**src/rtl/load_store_unit.sv**
```systemverilog
// RV32I load/store unit in front of a word-only data memory.
// Sub-word stores are done as read-modify-write; misaligned or illegal requests fault without a memory access.
module load_store_unit (
    input  logic        clk,
    input  logic        rst_n,
    input  logic        req_valid,
    output logic        req_ready,
    input  logic        req_we,
    input  logic [2:0]  req_funct3,
    input  logic [31:0] req_addr,
    input  logic [31:0] req_wdata,
    output logic        resp_valid,
    output logic [31:0] resp_rdata,
    output logic        resp_fault,
    output logic [31:0] mem_addr,
    output logic        mem_read,
    output logic        mem_write,
    output logic [31:0] mem_write_data,
    input  logic [31:0] mem_read_data
);

    typedef enum logic [2:0] {
        S_IDLE   = 3'd0,
        S_LOAD   = 3'd1,
        S_RMW_RD = 3'd2,
        S_STORE  = 3'd3,
        S_RESP   = 3'd4
    } state_t;

    state_t      state_q, state_d;
    logic        we_q, we_d;
    logic [2:0]  funct3_q, funct3_d;
    logic [31:0] addr_q, addr_d;
    logic [31:0] wdata_q, wdata_d;
    logic [31:0] merge_q, merge_d;
    logic [31:0] rdata_q, rdata_d;
    logic        fault_q, fault_d;

    function automatic logic req_is_fault(input logic we, input logic [2:0] f3, input logic [1:0] a);
        logic flt;
        if (we) begin
            case (f3)
                3'b000:  flt = 1'b0;
                3'b001:  flt = a[0];
                3'b010:  flt = (a != 2'b00);
                default: flt = 1'b1;
            endcase
        end else begin
            case (f3)
                3'b000, 3'b100: flt = 1'b0;
                3'b001, 3'b101: flt = a[0];
                3'b010:         flt = (a != 2'b00);
                default:        flt = 1'b1;
            endcase
        end
        return flt;
    endfunction

    function automatic logic [31:0] load_extract(input logic [2:0] f3, input logic [1:0] a, input logic [31:0] word);
        logic [31:0] byte_sh;
        logic [31:0] half_sh;
        logic [31:0] res;
        byte_sh = word >> {a, 3'b000};
        half_sh = word >> {a[1], 4'b0000};
        case (f3)
            3'b000:  res = {{24{byte_sh[7]}}, byte_sh[7:0]};
            3'b001:  res = {{16{half_sh[15]}}, half_sh[15:0]};
            3'b100:  res = {24'h000000, byte_sh[7:0]};
            3'b101:  res = {16'h0000, half_sh[15:0]};
            3'b010:  res = word;
            default: res = 32'h0000_0000;
        endcase
        return res;
    endfunction

    function automatic logic [31:0] store_merge(input logic [2:0] f3, input logic [1:0] a,
                                                input logic [31:0] word, input logic [31:0] wd);
        logic [31:0] mask;
        logic [31:0] ins;
        case (f3)
            3'b000: begin
                mask = 32'h0000_00FF << {a, 3'b000};
                ins  = (wd & 32'h0000_00FF) << {a, 3'b000};
            end
            3'b001: begin
                mask = 32'h0000_FFFF << {a[1], 4'b0000};
                ins  = (wd & 32'h0000_FFFF) << {a[1], 4'b0000};
            end
            default: begin
                mask = 32'hFFFF_FFFF;
                ins  = wd;
            end
        endcase
        return (word & ~mask) | ins;
    endfunction

    // Next-state and request-latch logic
    always_comb begin
        state_d  = state_q;
        we_d     = we_q;
        funct3_d = funct3_q;
        addr_d   = addr_q;
        wdata_d  = wdata_q;
        merge_d  = merge_q;
        rdata_d  = rdata_q;
        fault_d  = fault_q;
        case (state_q)
            S_IDLE: begin
                if (req_valid) begin
                    we_d     = req_we;
                    funct3_d = req_funct3;
                    addr_d   = req_addr;
                    wdata_d  = req_wdata;
                    rdata_d  = 32'h0000_0000;
                    fault_d  = req_is_fault(req_we, req_funct3, req_addr[1:0]);
                    if (fault_d) begin
                        state_d = S_RESP;
                    end else if (!req_we) begin
                        state_d = S_LOAD;
                    end else if (req_funct3 == 3'b010) begin
                        state_d = S_STORE;
                    end else begin
                        state_d = S_RMW_RD;
                    end
                end else begin
                    state_d = S_IDLE;
                end
            end
            S_LOAD: begin
                rdata_d = load_extract(funct3_q, addr_q[1:0], mem_read_data);
                state_d = S_RESP;
            end
            S_RMW_RD: begin
                merge_d = store_merge(funct3_q, addr_q[1:0], mem_read_data, wdata_q);
                state_d = S_STORE;
            end
            S_STORE: state_d = S_RESP;
            S_RESP:  state_d = S_IDLE;
            default: state_d = S_IDLE;
        endcase
    end

    // State and latched-request registers with synchronous active-low reset
    always_ff @(posedge clk) begin
        if (!rst_n) begin
            state_q  <= S_IDLE;
            we_q     <= 1'b0;
            funct3_q <= 3'b000;
            addr_q   <= 32'h0000_0000;
            wdata_q  <= 32'h0000_0000;
            merge_q  <= 32'h0000_0000;
            rdata_q  <= 32'h0000_0000;
            fault_q  <= 1'b0;
        end else begin
            state_q  <= state_d;
            we_q     <= we_d;
            funct3_q <= funct3_d;
            addr_q   <= addr_d;
            wdata_q  <= wdata_d;
            merge_q  <= merge_d;
            rdata_q  <= rdata_d;
            fault_q  <= fault_d;
        end
    end

    // Outputs decoded from the state register; the write strobe is also killed by reset
    always_comb begin
        req_ready      = (state_q == S_IDLE);
        resp_valid     = (state_q == S_RESP);
        resp_rdata     = rdata_q;
        resp_fault     = fault_q;
        mem_addr       = addr_q;
        mem_read       = (state_q == S_LOAD) || (state_q == S_RMW_RD);
        mem_write      = (state_q == S_STORE) && rst_n && we_q;
        mem_write_data = 32'h0000_0000;
        if (state_q == S_STORE) begin
            mem_write_data = (funct3_q == 3'b010) ? wdata_q : merge_q;
        end else begin
            mem_write_data = 32'h0000_0000;
        end
    end

endmodule

```
**config.mk**
```make
export PLATFORM = asap7
export DESIGN_NAME = load_store_unit
export DESIGN_NICKNAME = d
export VERILOG_FILES = /design/src/rtl/load_store_unit.sv
export SDC_FILE = /design/constraint.sdc
export NUM_CORES = 1
export LEC_CHECK = 0
export ABC_AREA = 1
export BUFFER_PORTS_ARGS = -buffer_cell BUFx4_ASAP7_75t_R
export CORE_AREA = 2 2 20 20.2
export CORNER = TC
export DETAILED_ROUTE_END_ITERATION = 8
export DIE_AREA = 0 0 22 22.2
export PLACE_DENSITY = 0.63
export SLEW_MARGIN = 20
export SYNTH_ARGS = -nofsm -noshare
export SYNTH_HDL_FRONTEND = slang
export SYNTH_SLANG_ARGS = --single-unit
export TNS_END_PERCENT = 1
```
**constraint.sdc**
```tcl
# times in ps, capacitances in fF
create_clock -name clk -period 329 [get_ports clk]
set_input_delay 49.35 -clock clk [delete_from_list [all_inputs] [get_ports clk]]
set_output_delay 49.35 -clock clk [all_outputs]
set_load 5 [all_outputs]
```
**asap7_excerpts/config.mk**
```make
# From asap7/config.mk (excerpt)
# The design's config.mk overrides what is set with ?=.
export DONT_USE_CELLS          = *x1p*_ASAP7* *xp*_ASAP7*
export DONT_USE_CELLS          += SDF* ICG*
export IO_PLACER_H             ?= M4
export IO_PLACER_V             ?= M5
export PLACE_DENSITY ?= 0.60
export MIN_ROUTING_LAYER       ?= M2
export MIN_CLK_ROUTING_LAYER   ?= M4
export MAX_ROUTING_LAYER       ?= M7
```
**asap7_excerpts/tech.lef**
```lef
# From asap7/lef/asap7_tech_1x_201209.lef (excerpt)
LAYER M1
  TYPE ROUTING ;
  DIRECTION VERTICAL ;
  PITCH 0.036 ;
  WIDTH 0.018 ;
END M1
LAYER M2
  TYPE ROUTING ;
  DIRECTION HORIZONTAL ;
  WIDTH 0.018 ;
  PITCH 0.045 0.036 ;
END M2
LAYER M3
  TYPE ROUTING ;
  DIRECTION VERTICAL ;
  PITCH 0.036 ;
  WIDTH 0.018 ;
END M3
LAYER M4
  TYPE ROUTING ;
  DIRECTION HORIZONTAL ;
  PITCH 0.048 ;
  WIDTH 0.024 ;
END M4
LAYER M5
  TYPE ROUTING ;
  DIRECTION VERTICAL ;
  PITCH 0.048 ;
  WIDTH 0.024 ;
END M5
LAYER M6
  TYPE ROUTING ;
  DIRECTION HORIZONTAL ;
  PITCH 0.064 ;
  WIDTH 0.032 ;
END M6
LAYER M7
  TYPE ROUTING ;
  DIRECTION VERTICAL ;
  PITCH 0.064 ;
  WIDTH 0.032 ;
  TYPE ROUTING ;
  DIRECTION VERTICAL ;
END M7
# From asap7/lef/asap7sc7p5t_28_R_1x_220121a.lef (excerpt)
SITE asap7sc7p5t
  CLASS CORE ;
  SIZE 0.054 BY 0.270 ;
END asap7sc7p5t
```
**asap7_excerpts/setRC.tcl**
```tcl
# From asap7/setRC.tcl (excerpt)
# kohm/um and fF/um, for estimates until the routed wires are extracted.
set_layer_rc -layer M2 -resistance 4.62311E-02 -capacitance 1.84542E-01
set_layer_rc -layer M3 -resistance 3.63251E-02 -capacitance 1.53955E-01
set_layer_rc -layer M4 -resistance 2.03083E-02 -capacitance 1.89434E-01
set_layer_rc -layer M5 -resistance 1.93005E-02 -capacitance 1.71593E-01
set_layer_rc -layer M6 -resistance 1.18619E-02 -capacitance 1.76146E-01
set_layer_rc -layer M7 -resistance 1.25311E-02 -capacitance 1.47030E-01
set_wire_rc -signal -resistance 3.23151E-02 -capacitance 1.73323E-01
set_wire_rc -clock -resistance 5.13971E-02 -capacitance 1.44549E-01
```
**asap7_excerpts/cells.lib**
```liberty
/* Excerpt of the cell library that the flow read, with its values unchanged. Cells: for some kinds
   of gate, the type with the most total area after synthesis of run 1. Some cells of the worst
   setup path after layout of run 1 are included. Delay tables are given for some arcs of that path,
   cut to the rows and columns near its slews and loads. Of an arc's conditions, only those that set
   its delay on the path are kept. Units and nominal conditions, the same in each file, are given
   once. Everything else is left out. */
/* asap7/lib/NLDM/asap7sc7p5t_AO_RVT_TT_nldm_211120.lib.gz */
library (asap7sc7p5t_AO_RVT_TT_nldm_211120) {
  delay_model : table_lookup;
  capacitive_load_unit (1,ff);
  leakage_power_unit : "1pW";
  time_unit : "1ps";
  voltage_unit : "1V";
  input_threshold_pct_fall : 50;
  input_threshold_pct_rise : 50;
  nom_temperature : 25;
  nom_voltage : 0.7;
  output_threshold_pct_fall : 50;
  output_threshold_pct_rise : 50;
  slew_lower_threshold_pct_fall : 10;
  slew_lower_threshold_pct_rise : 10;
  slew_upper_threshold_pct_fall : 90;
  slew_upper_threshold_pct_rise : 90;
  operating_conditions (PVT_0P7V_25C) {
    process : 1;
    temperature : 25;
    voltage : 0.7;
  }
  cell (AOI21x1_ASAP7_75t_R) {
    area : 0.11664;
    leakage_power () {
      value : 126.959;
    }
    pin (Y) {
      direction : output;
      function : "(!A1 * !B) + (!A2 * !B)";
      max_capacitance : 23.04;
    }
    pin (A1) {
      direction : input;
      capacitance : 1.11252;
      rise_capacitance : 1.09883;
      fall_capacitance : 1.11252;
    }
    pin (A2) {
      direction : input;
      capacitance : 0.963289;
      rise_capacitance : 0.963289;
      fall_capacitance : 0.962465;
    }
    pin (B) {
      direction : input;
      capacitance : 1.13437;
      rise_capacitance : 1.13437;
      fall_capacitance : 1.1324;
    }
  }
}
/* asap7/lib/NLDM/asap7sc7p5t_INVBUF_RVT_TT_nldm_220122.lib.gz */
library (asap7sc7p5t_INVBUF_RVT_TT_nldm_211120) {
  lu_table_template (delay_template_7x7_x1) {
    variable_1 : input_net_transition;
    variable_2 : total_output_net_capacitance;
  }
  cell (BUFx6f_ASAP7_75t_R) {
    area : 0.1458;
    pin (Y) {
      direction : output;
      function : "A";
      max_capacitance : 184.32;
      timing () {
        related_pin : "A";
        timing_sense : positive_unate;
        timing_type : combinational;
        cell_rise (delay_template_7x7_x1) {
          index_1 ("10, 20, 40");
          index_2 ("2.88, 5.76");
          values ( \
            "16.4199, 18.8364", \
            "19.7255, 22.1322", \
            "24.7103, 27.1907" \
          );
        }
      }
    }
    pin (A) {
      direction : input;
      capacitance : 1.20287;
      rise_capacitance : 1.20169;
      fall_capacitance : 1.20287;
    }
  }
  cell (INVx2_ASAP7_75t_R) {
    area : 0.05832;
    pin (Y) {
      direction : output;
      function : "!A";
      max_capacitance : 92.16;
      timing () {
        related_pin : "A";
        timing_sense : negative_unate;
        timing_type : combinational;
        cell_fall (delay_template_7x7_x1) {
          index_1 ("10, 20, 40");
          index_2 ("1.44, 2.88");
          values ( \
            "7.30973, 9.83937", \
            "9.59509, 12.9774", \
            "12.5998, 17.2747" \
          );
        }
      }
    }
    pin (A) {
      direction : input;
      capacitance : 1.19281;
      rise_capacitance : 1.19281;
      fall_capacitance : 1.19161;
    }
  }
}
/* asap7/lib/NLDM/asap7sc7p5t_OA_RVT_TT_nldm_211120.lib.gz */
library (asap7sc7p5t_OA_RVT_TT_nldm_211120) {
  lu_table_template (delay_template_7x7_x1) {
    variable_1 : input_net_transition;
    variable_2 : total_output_net_capacitance;
  }
  cell (OA211x2_ASAP7_75t_R) {
    area : 0.11664;
    pin (Y) {
      direction : output;
      function : "(A1 * B * C) + (A2 * B * C)";
      max_capacitance : 92.16;
      timing () {
        related_pin : "B";
        timing_sense : positive_unate;
        timing_type : combinational;
        when : "(A1 * A2 * C)";
        cell_fall (delay_template_7x7_x1) {
          index_1 ("5, 10");
          index_2 ("1.44, 2.88");
          values ( \
            "35.09, 39.0991", \
            "36.8354, 40.8781" \
          );
        }
      }
    }
    pin (A1) {
      direction : input;
      capacitance : 0.488092;
      rise_capacitance : 0.483123;
      fall_capacitance : 0.488092;
    }
    pin (A2) {
      direction : input;
      capacitance : 0.516908;
      rise_capacitance : 0.516651;
      fall_capacitance : 0.516908;
    }
    pin (B) {
      direction : input;
      capacitance : 0.393812;
      rise_capacitance : 0.393812;
      fall_capacitance : 0.387549;
    }
    pin (C) {
      direction : input;
      capacitance : 0.404454;
      rise_capacitance : 0.404454;
      fall_capacitance : 0.395856;
    }
  }
  cell (OA21x2_ASAP7_75t_R) {
    area : 0.10206;
    leakage_power () {
      value : 177.822;
    }
    pin (Y) {
      direction : output;
      function : "(A1 * B) + (A2 * B)";
      max_capacitance : 92.16;
    }
    pin (A1) {
      direction : input;
      capacitance : 0.554684;
      rise_capacitance : 0.547145;
      fall_capacitance : 0.554684;
    }
    pin (A2) {
      direction : input;
      capacitance : 0.584891;
      rise_capacitance : 0.583924;
      fall_capacitance : 0.584891;
    }
    pin (B) {
      direction : input;
      capacitance : 0.572654;
      rise_capacitance : 0.572654;
      fall_capacitance : 0.565111;
    }
  }
}
/* asap7/lib/NLDM/asap7sc7p5t_SEQ_RVT_TT_nldm_220123.lib */
library (asap7sc7p5t_SEQ_RVT_TT_nldm_220123) {
  lu_table_template (delay_template_7x7) {
    variable_1 : input_net_transition;
    variable_2 : total_output_net_capacitance;
  }
  cell (DFFHQNx1_ASAP7_75t_R) {
    area : 0.2916;
    leakage_power () {
      value : 229.737;
    }
    pin (QN) {
      direction : output;
      function : "IQN";
      max_capacitance : 46.08;
      timing () {
        related_pin : "CLK";
        timing_sense : non_unate;
        timing_type : rising_edge;
        cell_rise (delay_template_7x7) {
          index_1 ("10, 20");
          index_2 ("1.44, 2.88");
          values ( \
            "53.4897, 61.4278", \
            "56.7494, 64.6866" \
          );
        }
      }
    }
    pin (CLK) {
      direction : input;
      capacitance : 0.474736;
      rise_capacitance : 0.474467;
      fall_capacitance : 0.474736;
    }
    pin (D) {
      direction : input;
      capacitance : 0.558822;
      rise_capacitance : 0.558822;
      fall_capacitance : 0.555706;
    }
    ff (IQN,IQNN) {
      clocked_on : "CLK";
      next_state : "!D";
    }
  }
}
/* asap7/lib/NLDM/asap7sc7p5t_SIMPLE_RVT_TT_nldm_211120.lib.gz */
library (asap7sc7p5t_SIMPLE_RVT_TT_nldm_211120) {
  lu_table_template (delay_template_7x7_x1) {
    variable_1 : input_net_transition;
    variable_2 : total_output_net_capacitance;
  }
  cell (AND3x4_ASAP7_75t_R) {
    area : 0.20412;
    pin (Y) {
      direction : output;
      function : "(A * B * C)";
      max_capacitance : 184.32;
      timing () {
        related_pin : "A";
        timing_sense : positive_unate;
        timing_type : combinational;
        cell_fall (delay_template_7x7_x1) {
          index_1 ("5, 10, 20");
          index_2 ("5.76, 11.52, 23.04");
          values ( \
            "26.9339, 32.608, 42.6343", \
            "28.5694, 34.2458, 44.2772", \
            "32.2055, 37.8876, 47.9274" \
          );
        }
      }
    }
    pin (A) {
      direction : input;
      capacitance : 0.994911;
      rise_capacitance : 0.993495;
      fall_capacitance : 0.994911;
    }
    pin (B) {
      direction : input;
      capacitance : 0.952843;
      rise_capacitance : 0.952843;
      fall_capacitance : 0.916372;
    }
    pin (C) {
      direction : input;
      capacitance : 0.984791;
      rise_capacitance : 0.984791;
      fall_capacitance : 0.947261;
    }
  }
  cell (NAND2x1_ASAP7_75t_R) {
    area : 0.08748;
    leakage_power () {
      value : 91.2355;
    }
    pin (Y) {
      direction : output;
      function : "(!A) + (!B)";
      max_capacitance : 46.08;
      timing () {
        related_pin : "B";
        timing_sense : negative_unate;
        timing_type : combinational;
        cell_fall (delay_template_7x7_x1) {
          index_1 ("5, 10, 20");
          index_2 ("0.72, 1.44");
          values ( \
            "6.5223, 8.65977", \
            "8.14373, 10.2745", \
            "10.2158, 13.1088" \
          );
        }
      }
    }
    pin (A) {
      direction : input;
      capacitance : 0.990183;
      rise_capacitance : 0.990183;
      fall_capacitance : 0.953971;
    }
    pin (B) {
      direction : input;
      capacitance : 0.990331;
      rise_capacitance : 0.988843;
      fall_capacitance : 0.990331;
    }
  }
}
```
Cells and area after synthesis of run 1, for the excerpt's cell types
{ "synth_cell_usage": {"columns": ["cell", "count", "area_um2"], "rows": [
  ["DFFHQNx1", 136, 39.658],
  ["OA21x2", 145, 14.799],
  ["NAND2x1", 124, 10.848],
  ["AOI21x1", 90, 10.498],
  ["OA211x2", 44, 5.132],
  ["BUFx6f", 5, 0.729],
  ["INVx2", 3, 0.175],
  ["other types (21)", 392, 30.283],
  ["total", 939, 112.120]
]} }

Cell delays on the worst setup path of the routed design of run 1
With extracted wires. A load is pins plus wire; the timer also models wire resistance, so a delay can differ from the table's value at that load.
{ "layout_path_start": {"path_type": "reg-to-output", "launch_clock_arrival_ps": 85.4} }
{ "layout_path_arcs": {"columns": ["cell", "arc", "edges", "input_wire_delay_ps", "input_slew_ps", "fanout", "load_fF", "cell_delay_ps", "t_out_ps"], "rows": [
  ["DFFHQNx1", "CLK to QN", "rise to rise", 0.0, 17.6, 2, 1.92, 58.5, 144.0],
  ["INVx2", "A to Y", "rise to fall", 0.1, 29.2, 2, 1.89, 12.2, 156.3],
  ["AND3x4", "A to Y", "fall to fall", 0.1, 13.5, 3, 7.54, 31.3, 187.7],
  ["INVx6", "A to Y", "fall to rise", 0.5, 20.6, 8, 14.16, 16.3, 204.5],
  ["BUFx6f", "A to Y", "rise to rise", 5.7, 32.8, 5, 5.11, 24.6, 234.8],
  ["NAND2x1", "B to Y", "rise to fall", 0.4, 12.8, 1, 0.47, 7.9, 243.1],
  ["OA211x2", "B to Y", "fall to fall", 0.0, 9.1, 1, 1.80, 37.4, 280.5],
  ["BUFx6f", "A to Y", "fall to fall", 0.4, 17.0, 1, 5.28, 21.8, 302.7]
]} }
{ "layout_path_end": {"arrival_ps": 303.3, "t_required_ps": 279.6, "slack_ps": -23.7} }

==> results by group, run 1 <==
Final layout
  • Fin util: 0.461
  • Most common cell after layout, fill and taps aside: BUFx4
  • Share of cells above drive strength 1: 0.455
  • Commonest cells after routing, fill and taps aside: BUFx4 (171), OA21x2 (145), DFFHQNx1 (136)
  • FILL cells: ~1700
  • Area Growth Syn to Fin: 31.4%
  • # diodes: 0
  • Nets: approximately 1300

Detailed routing
  • M2 wire length: around 1300 µm
  • Final wirelength: 3310 µm
  • WL M3: approximately 1400 µm
  • Drt wl/cell: approximately 2.5 µm
  • Residual DRC count: 0
  • Detailed-route via count: about 9000
  • Routed M4 length: around 430 µm
  • Initial DRT Pass Iterations: 4
  • Average vias per placed instance: 6.83
  • DR iter-0 viols: 180
  • Post-route ant nets: 0

CTS
  • H-tree depth: 4
  • Clk buf depth: 2
  • Clk Latency, worst-skew pair: 86 ps
  • Clock Pin Slew Worst Setup and Hold Paths: between 15 and 20 ps
  • CTS Buf Count: 17
  • Clk sinks: ~140
  • CTS root buffer: BUFx4
  • TritonCTS clock tree: done

Logic synthesis
  • Sequential fraction of the synthesis area: 0.354
  • Post-Syn Nets: between 1000 and 1500
  • Post-Synthesis Cells: approximately 940
  • Share of the synthesized area in the top cell type: 0.354
  • Syn. warnings: 1
  • Distinct cell type count after synthesis: 28
  • Netlist Area Pre-Place: between 100 and 150 µm²
  • Mean Syn Cell Area: 0.119 µm²
  • Synth area leaders: DFFHQNx1 (35%), OA21x2 (13%), NAND2x1 (9.7%)
  • Synth Register Bits: around 140
  • Largest area contributor in the netlist: DFFHQNx1

Timing
  • Layout Skew: 5.52 ps
  • Slew headroom: 0.377
  • Tightest Pin Transition: approximately 200 ps
  • Slew Limit Fails: 0
  • # setup viols final: 41
  • Final Cycle Share: 1.07
  • Final Hold Fails: 0
  • Final worst setup slack: -23.7 ps
  • RSZ-0062 raised after global routing: true
  • Minimum clock period: 353 ps
  • F_max: ~2800 MHz

Min path
  • Hold path depth: 3
  • Worst hold path class: primary input to flop
  • Hold Path Sink: merge_q[7]$_SDFFE_PN0P_
  • Min-delay src: mem_read_data[7]

Critical path
  • Worst setup EP type: output pin
  • R2R Path Start: state_q[0]$_SDFF_PN0_
  • Req. time, crit path: ~280 ps
  • Worst R2R Path Depth: 6
  • Crit path max fanout: 8
  • Register-to-Register Setup Slack: -2 ps
  • Arrival @ worst endpoint: around 300 ps
  • CP startpoint kind: flop
  • Reg2reg end: wdata_q[0]$_SDFFE_PN0P_
  • WS Path Type: flop to output pin

Status
  • Status: complete, but fails checks
  • Failing checks: setup timing

Power
  • Sequential fraction of design power: 0.353
  • Combinational share of power: 0.261
  • Peak supply drop: roughly 3500 µV
  • Final Power: ~1.6 mW
  • Clock network power share: 0.386
  • Sw Share: 0.312
  • PD cells: ~11000 nW/µm²
  • Lkg Pwr: between 150 and 200 nW
  • Internal power: ~1.1 mW
  • Psw: about 500 µW

Global route
  • Number of global-route vias before repair: just over 8000
  • GRT Overall Usage: 0.0815
  • Largest net degree at the start of global routing: 79
  • First-pass GRT wire length: just under 5000 µm
  • GRT overflow: 0

Placed design
  • PortBufs: 203
  • GP Congestion: about 0.57
  • Post-DP HPWL: between 2000 and 3000 µm

Floorplanning
  • Die H: 22.2 µm
  • Initial Util: 0.351
  • Core Box Area: approximately 320 µm²
  • # rows: 66
  • Die Footprint: slightly below 500 µm²
  • Die Wd: 22 µm
  • Top Ports: just over 200

Run
  • Max-cap viol count: 0
## cell usage after synthesis, drive strengths merged
master  number
OA211       44
OR2          1
AO21        58
OA21       145
NOR2        34
DFFHQN     136
AO22         1
AOI21       90
NAND2      128
INV        136
OR3          9
OAI21       45
AND3        16
AOI211       1
AND2        17
OAI22        7
BUF         71
## layer usage
metal | vias up | part of all wire | track usage
M1 | 3550 | - | -
M7 | - | 0 | 0
M6 | 0 | 0 | 0
M2 | 4810 | 0.40 | 0.180
M5 | 2 | 0.043 | 0.0257
M3 | 510 | 0.43 | 0.146
M4 | 98 | 0.13 | 0.0490
## cells by family after synthesis
| logic type | after synthesis | synth area share |
|---|---|---|
| flops | 136 | 0.354 |
| simple gates | 205 | 0.163 |
| buf+inv | 207 | 0.108 |
| compound gates | 391 | 0.375 |
## layout make-up
type,count,area (µm²),share of cell area
multi-input cells,596,60.5,0.411
flip-flops and latches,136,39.7,0.269
repair buffers,282,29.8,0.202
inverters,136,6.30,0.0428
clock buffers,23,5.67,0.0385
well taps,132,3.85,0.0261
clock inverters,9,1.57,0.0107
## how the worst max path moves through the flow
stage / from / to / slack (ps)
3_3_place_gp: mem_addr[0]$_SDFFE_PN0P_ / resp_rdata[18]$_SDFFE_PN0P_ / 25
5_1_grt: funct3_q[1]$_SDFFE_PN0P_ / mem_write_data[2] / -35
3_5_place_dp: mem_addr[0]$_SDFFE_PN0P_ / resp_rdata[18]$_SDFFE_PN0P_ / 23
6_report: funct3_q[1]$_SDFFE_PN0P_ / mem_write_data[2] / -24
2_1_floorplan: funct3_q[1]$_SDFFE_PN0P_ / mem_write_data[10] / 39
4_1_cts: funct3_q[1]$_SDFFE_PN0P_ / mem_write_data[2] / -24
## repair_timing
action / 4_1_cts / 5_1_grt
hold endpoints to repair: 31 / 5
setup buffers: 3 / 1
gates cloned: 4 / 0
resized for setup: 86 / 1
setup endpoints to repair: 34 / 38
pin swaps: 1 / 0
hold buffers: 31 / 5
## stage by stage
| step | instance area [µm²] | hold WS, ps | TNS [ps] | setup WS (ps) | std cells |
|---|---|---|---|---|---|
| after floorplan | 112 | 56.3 | 0 | 38.6 | 939 |
| after global placement | 134 | 63.7 | 0 | 24.9 | 1238 |
| after detailed placement | 134 | 65.7 | 0 | 22.8 | 1238 |
| after CTS | 147 | 0.119 | -595 | -24.5 | 1308 |
| after global routing | 147 | 0.967 | -980 | -35.4 | 1314 |
| final | 147 | 4.91 | -600 | -23.7 | 1314 |
## critical path, stage by stage (launching register included)
cell and delay [ps]:
DFFHQNx1 59, INVx2 12, AND3x4 31, INVx6 16, BUFx6f 25, NAND2x1 8
OA211x2 37, BUFx6f 22
## registers in the layout, summed over array words and instances, names as in the netlist
register and count:
merge_q 32, resp_rdata 32, we_q 1, funct3_q 3, mem_addr 32, state_q 3
wdata_q 32, resp_fault 1
## power by group through the flow
stage	Combinational, mW	Sequential [mW]	Clock, mW
final	0.420	0.569	0.623
after global routing	0.440	0.571	0.642
after CTS	0.420	0.570	0.626
after detailed placement	0.400	0.586	0
after global placement	0.401	0.586	0
after floorplan	0.305	0.580	0
(Power assumes the default switching activity.)
==> run 2: changes to the inputs <==
--- a/config.mk
+++ b/config.mk
@@ -5,12 +5,11 @@
 export SDC_FILE = /design/constraint.sdc
 export NUM_CORES = 1
 export LEC_CHECK = 0
-export ABC_AREA = 1
 export BUFFER_PORTS_ARGS = -buffer_cell BUFx4_ASAP7_75t_R
-export CORE_AREA = 2 2 20 20.2
+export CORE_AREA = 2 2 19.4 19.6
 export CORNER = TC
 export DETAILED_ROUTE_END_ITERATION = 8
-export DIE_AREA = 0 0 22 22.2
+export DIE_AREA = 0 0 21.4 21.6
 export PLACE_DENSITY = 0.63
 export SLEW_MARGIN = 20
 export SYNTH_ARGS = -nofsm -noshare
==> run 2 against run 1 <==
Against the previous run:
- the flow still finishes with violations (setup timing)
- synthesized cell count decreased by 9.7%
- worst hold slack better by 3.3 ps
- clock power down 10%
- die area down 5.4%
- utilization fell by 0.62 points
- cell count decreased by 10%
- count of clock-buffer cells in the layout shrank 2
- critical path depth decreased by 1
==> results by group, run 2 <==
Critical path
  • WS Path Type: flop to output pin
  • Register-to-Register Setup Slack: 7 ps (+9 ps)
  • Worst R2R Path Depth: 6 (unchanged)
  • Arrival @ worst endpoint: 307 ps (+3 ps)
  • Reg2reg end: wdata_q[3]$_SDFFE_PN0P_
  • CP startpoint kind: flop
  • R2R Path Start: state_q[2]$_SDFF_PN0_
  • Crit path max fanout: 7 (-1)
  • Worst setup EP type: output pin
  • Req. time, crit path: 280 ps (about the same)

Logic synthesis
  • Mean Syn Cell Area: 0.123 µm² (+2.8%)
  • Most common cell in the netlist: DFFHQNx1
  • Share of the synthesized area in the top cell type: 0.381 (+0.0273)
  • Sequential fraction of the synthesis area: 0.381 (+0.0273)
  • Netlist Area Pre-Place: 104 µm² (-7.2%)
  • Distinct cell type count after synthesis: 25 (-11%)
  • Synth Register Bits: 136 (unchanged)
  • Post-Syn Nets: 951 (-8.7%)
  • Synth Flop Type: DFFHQNx1
  • Syn. warnings: 1 (unchanged)
  • Synth area leaders: DFFHQNx1 (38%), OA211x2 (15%), NAND2x1 (6.2%)
  • Post-Synthesis Cells: 848 (-9.7%)
  • Ys async rst share: 0 (unchanged)
  • Commonest cells post-synth: DFFHQNx1 (136), INVx1 (130), OA211x2 (130)
  • Largest area contributor in the netlist: DFFHQNx1

Detailed routing
  • Initial DRT Pass Iterations: 4 (unchanged)
  • Final wirelength: 3200 µm (-3.3%)
  • Drt wl/cell: 2.71 µm (+7.7%)
  • Residual DRC count: 0 (unchanged)
  • Detailed-route via count: 8663 (-3.4%)
  • Post-route ant nets: 0 (unchanged)
  • Average vias per placed instance: 7.34 (+7.5%)
  • DR iter-0 viols: 322 (+79%)

Timing
  • RSZ-0062 raised after global routing: true
  • Slew Limit Fails: 0 (unchanged)
  • Layout Skew: 5.36 ps (-0.162 ps)
  • Final Cycle Share: 1.08 (+0.00979)
  • F_max: 2810 MHz (-0.91%)
  • Final Hold Fails: 0 (unchanged)
  • Final worst setup slack: -26.9 ps (-3.22 ps)
  • # setup viols final: 32 (-22%)
  • Hold_ws: 8.23 ps (+3.31 ps)
  • Setup TNS Final: -735 ps (-135 ps)
  • Minimum clock period: 356 ps (+3.22 ps)
  • Tightest Pin Transition: 128 ps (-70.9 ps)
  • Slew headroom: 0.599 (+0.222)

Final layout
  • Nets: 1142 (-10%)
  • Area Growth Syn to Fin: 30.9%
  • # diodes: 0 (unchanged)
  • Most common cell after layout, fill and taps aside: BUFx4
  • Final non-filler cell total: 1180 (-10%)
  • Commonest cells after routing, fill and taps aside: BUFx4 (172), DFFHQNx1 (136), OA211x2 (130)
  • Share of cells above drive strength 1: 0.528 (+0.0724)

Power
  • Peak supply drop: 3910 µV (+10%)
  • Internal power: 1.04 mW (-6.4%)
  • Psw: 450 µW (-10%)
  • Combinational share of power: 0.242 (-0.019)
  • Sw Share: 0.302 (-0.00942)
  • Sequential fraction of design power: 0.381 (+0.028)
  • Clock network power share: 0.377 (-0.009)
  • Lkg Pwr: 148 nW (-3.0%)
  • PD cells: 10900 nW/µm² (-0.18%)

CTS
  • CTS root buffer: BUFx4
  • Clk buf depth: 2 (unchanged)
  • CTS Buf Count: 17 (unchanged)
  • TritonCTS clock tree: done
  • Clk Latency, worst-skew pair: 84 ps (about the same)
  • Clock Pin Slew Worst Setup and Hold Paths: 16 ps (-2 ps)
  • H-tree depth: 4 (unchanged)
  • Clk sinks: 136 (unchanged)

Placed design
  • PortBufs: 203 (unchanged)
  • Post-DP HPWL: 2380 µm (-5.5%)
  • GP Congestion: 0.552 (-3.0%)
  • Place WS: 30.2 ps (+7.43 ps)
  • Placed Instances: 1128 (-8.9%)

Run
  • Max-cap viol count: 0 (unchanged)

Global route
  • GRT Overall Usage: 0.0815 (about the same)
  • GRT overflow: 0 (unchanged)
  • Number of global-route vias before repair: 7755 (-5.9%)
  • First-pass GRT wire length: 4630 µm (-5.1%)
  • Largest net degree at the start of global routing: 63 (-20%)

Floorplanning
  • # rows: 64 (-3.0%)
  • Initial Util: 0.347 (-0.00345)
  • Top Ports: 204 (unchanged)
  • Die H: 21.6 µm (-2.7%)
  • Die Footprint: 462 µm² (-5.4%)
  • Core Box Area: 300 µm² (-6.2%)
  • Die Wd: 21.4 µm (-2.7%)

Min path
  • Min-delay src: req_funct3[2]
  • Worst hold path class: primary input to flop
  • Hold Path Sink: funct3_q[2]$_SDFFE_PN0P_
  • Hold path depth: 2 (-1)

Status
  • Failing checks: setup timing
  • Status: complete, but fails checks
==> run 2: changes by cell type in the layout (fill, tap and decap cells not counted), sizes merged, moves of 12 or more <==
| cell | change |
|---|---|
| AO21 | -12 |
| OR2 | +58 |
| NOR2 | -28 |
| AND4 | +14 |
| AO222 | +15 |
| NAND2 | -53 |
| AOI21 | -89 |
| BUF | -39 |
| OA21 | -93 |
| OA211 | +86 |
| AO221 | +17 |
==> run 2: routing by layer <==
layer	wire length, µm	track usage	vias to the layer above
M1	-	-	3318
M2	1210	0.173	4622
M3	1420	0.152	579
M4	374	0.0406	144
M5	195	0.0335	0
M6	0	0	0
M7	0	0	-
==> run 2: how the worst max path moves through the flow <==
stage / start / to / slack, ps
floorplan: funct3_q[1]$_SDFFE_PN0P_ / mem_write_data[0] / 52
global placement: state_q[2]$_SDFF_PN0_ / state_q[1]$_SDFF_PN0_ / 29
detailed placement: state_q[2]$_SDFF_PN0_ / state_q[1]$_SDFF_PN0_ / 30
CTS: funct3_q[1]$_SDFFE_PN0P_ / mem_write_data[9] / -29
global route: funct3_q[1]$_SDFFE_PN0P_ / mem_write_data[17] / -39
finish: funct3_q[1]$_SDFFE_PN0P_ / mem_write_data[17] / -27
==> run 2: critical path: stages, from the launching register on <==
cell	delay (ps)
DFFHQNx1	54
INVx1	15
AND3x4	44
BUFx6f	29
BUFx3	20
OA211x2	33
BUFx6f	21
==> run 2: cells by family (layout without fill, tap and decap cells) <==
| logic type | after synthesis | count (layout) | synth area share |
|---|---|---|---|
| flops | 136 | 136 | 0.381 |
| compound gates | 303 | 303 | 0.334 |
| buf+inv | 203 | 407 | 0.109 |
| simple gates | 206 | 206 | 0.176 |
==> run 2: final cells by class <==
cell class / instances / area, µm²
repair buffers: 245 / 27.1
fillers: 1565 / 163
clock inverters: 11 / 2.00
inverters: 130 / 5.72
flip-flops and latches: 136 / 39.7
multi-input cells: 509 / 53.2
clock buffers: 21 / 4.75
well taps: 128 / 3.73
==> run 2: through the flow <==
step,util,power (mW),cell area (µm²)
after floorplan,-,0.836,104
after global placement,0.418,0.926,125
after detailed placement,0.418,0.927,125
after CTS,0.452,1.49,135
after global routing,0.455,1.53,136
final,0.455,1.49,136
==> run 2: timing repair <==
action / CTS / global route
resized for setup: 90 / 3
hold buffers: 0 / 8
setup buffers: 6 / 1
endpoints found under the hold margin: 0 / 8
gates cloned: 5 / 0
pin swaps: 0 / 0
setup endpoints to repair: 34 / 35
==> run 2: power by group through the flow <==
stage	clock (mW)	sequential, mW	combinational [mW]
finish	0.561	0.568	0.361
global route	0.580	0.569	0.376
CTS	0.564	0.568	0.359
detailed placement	0	0.585	0.343
global placement	0	0.585	0.342
floorplan	0	0.580	0.256
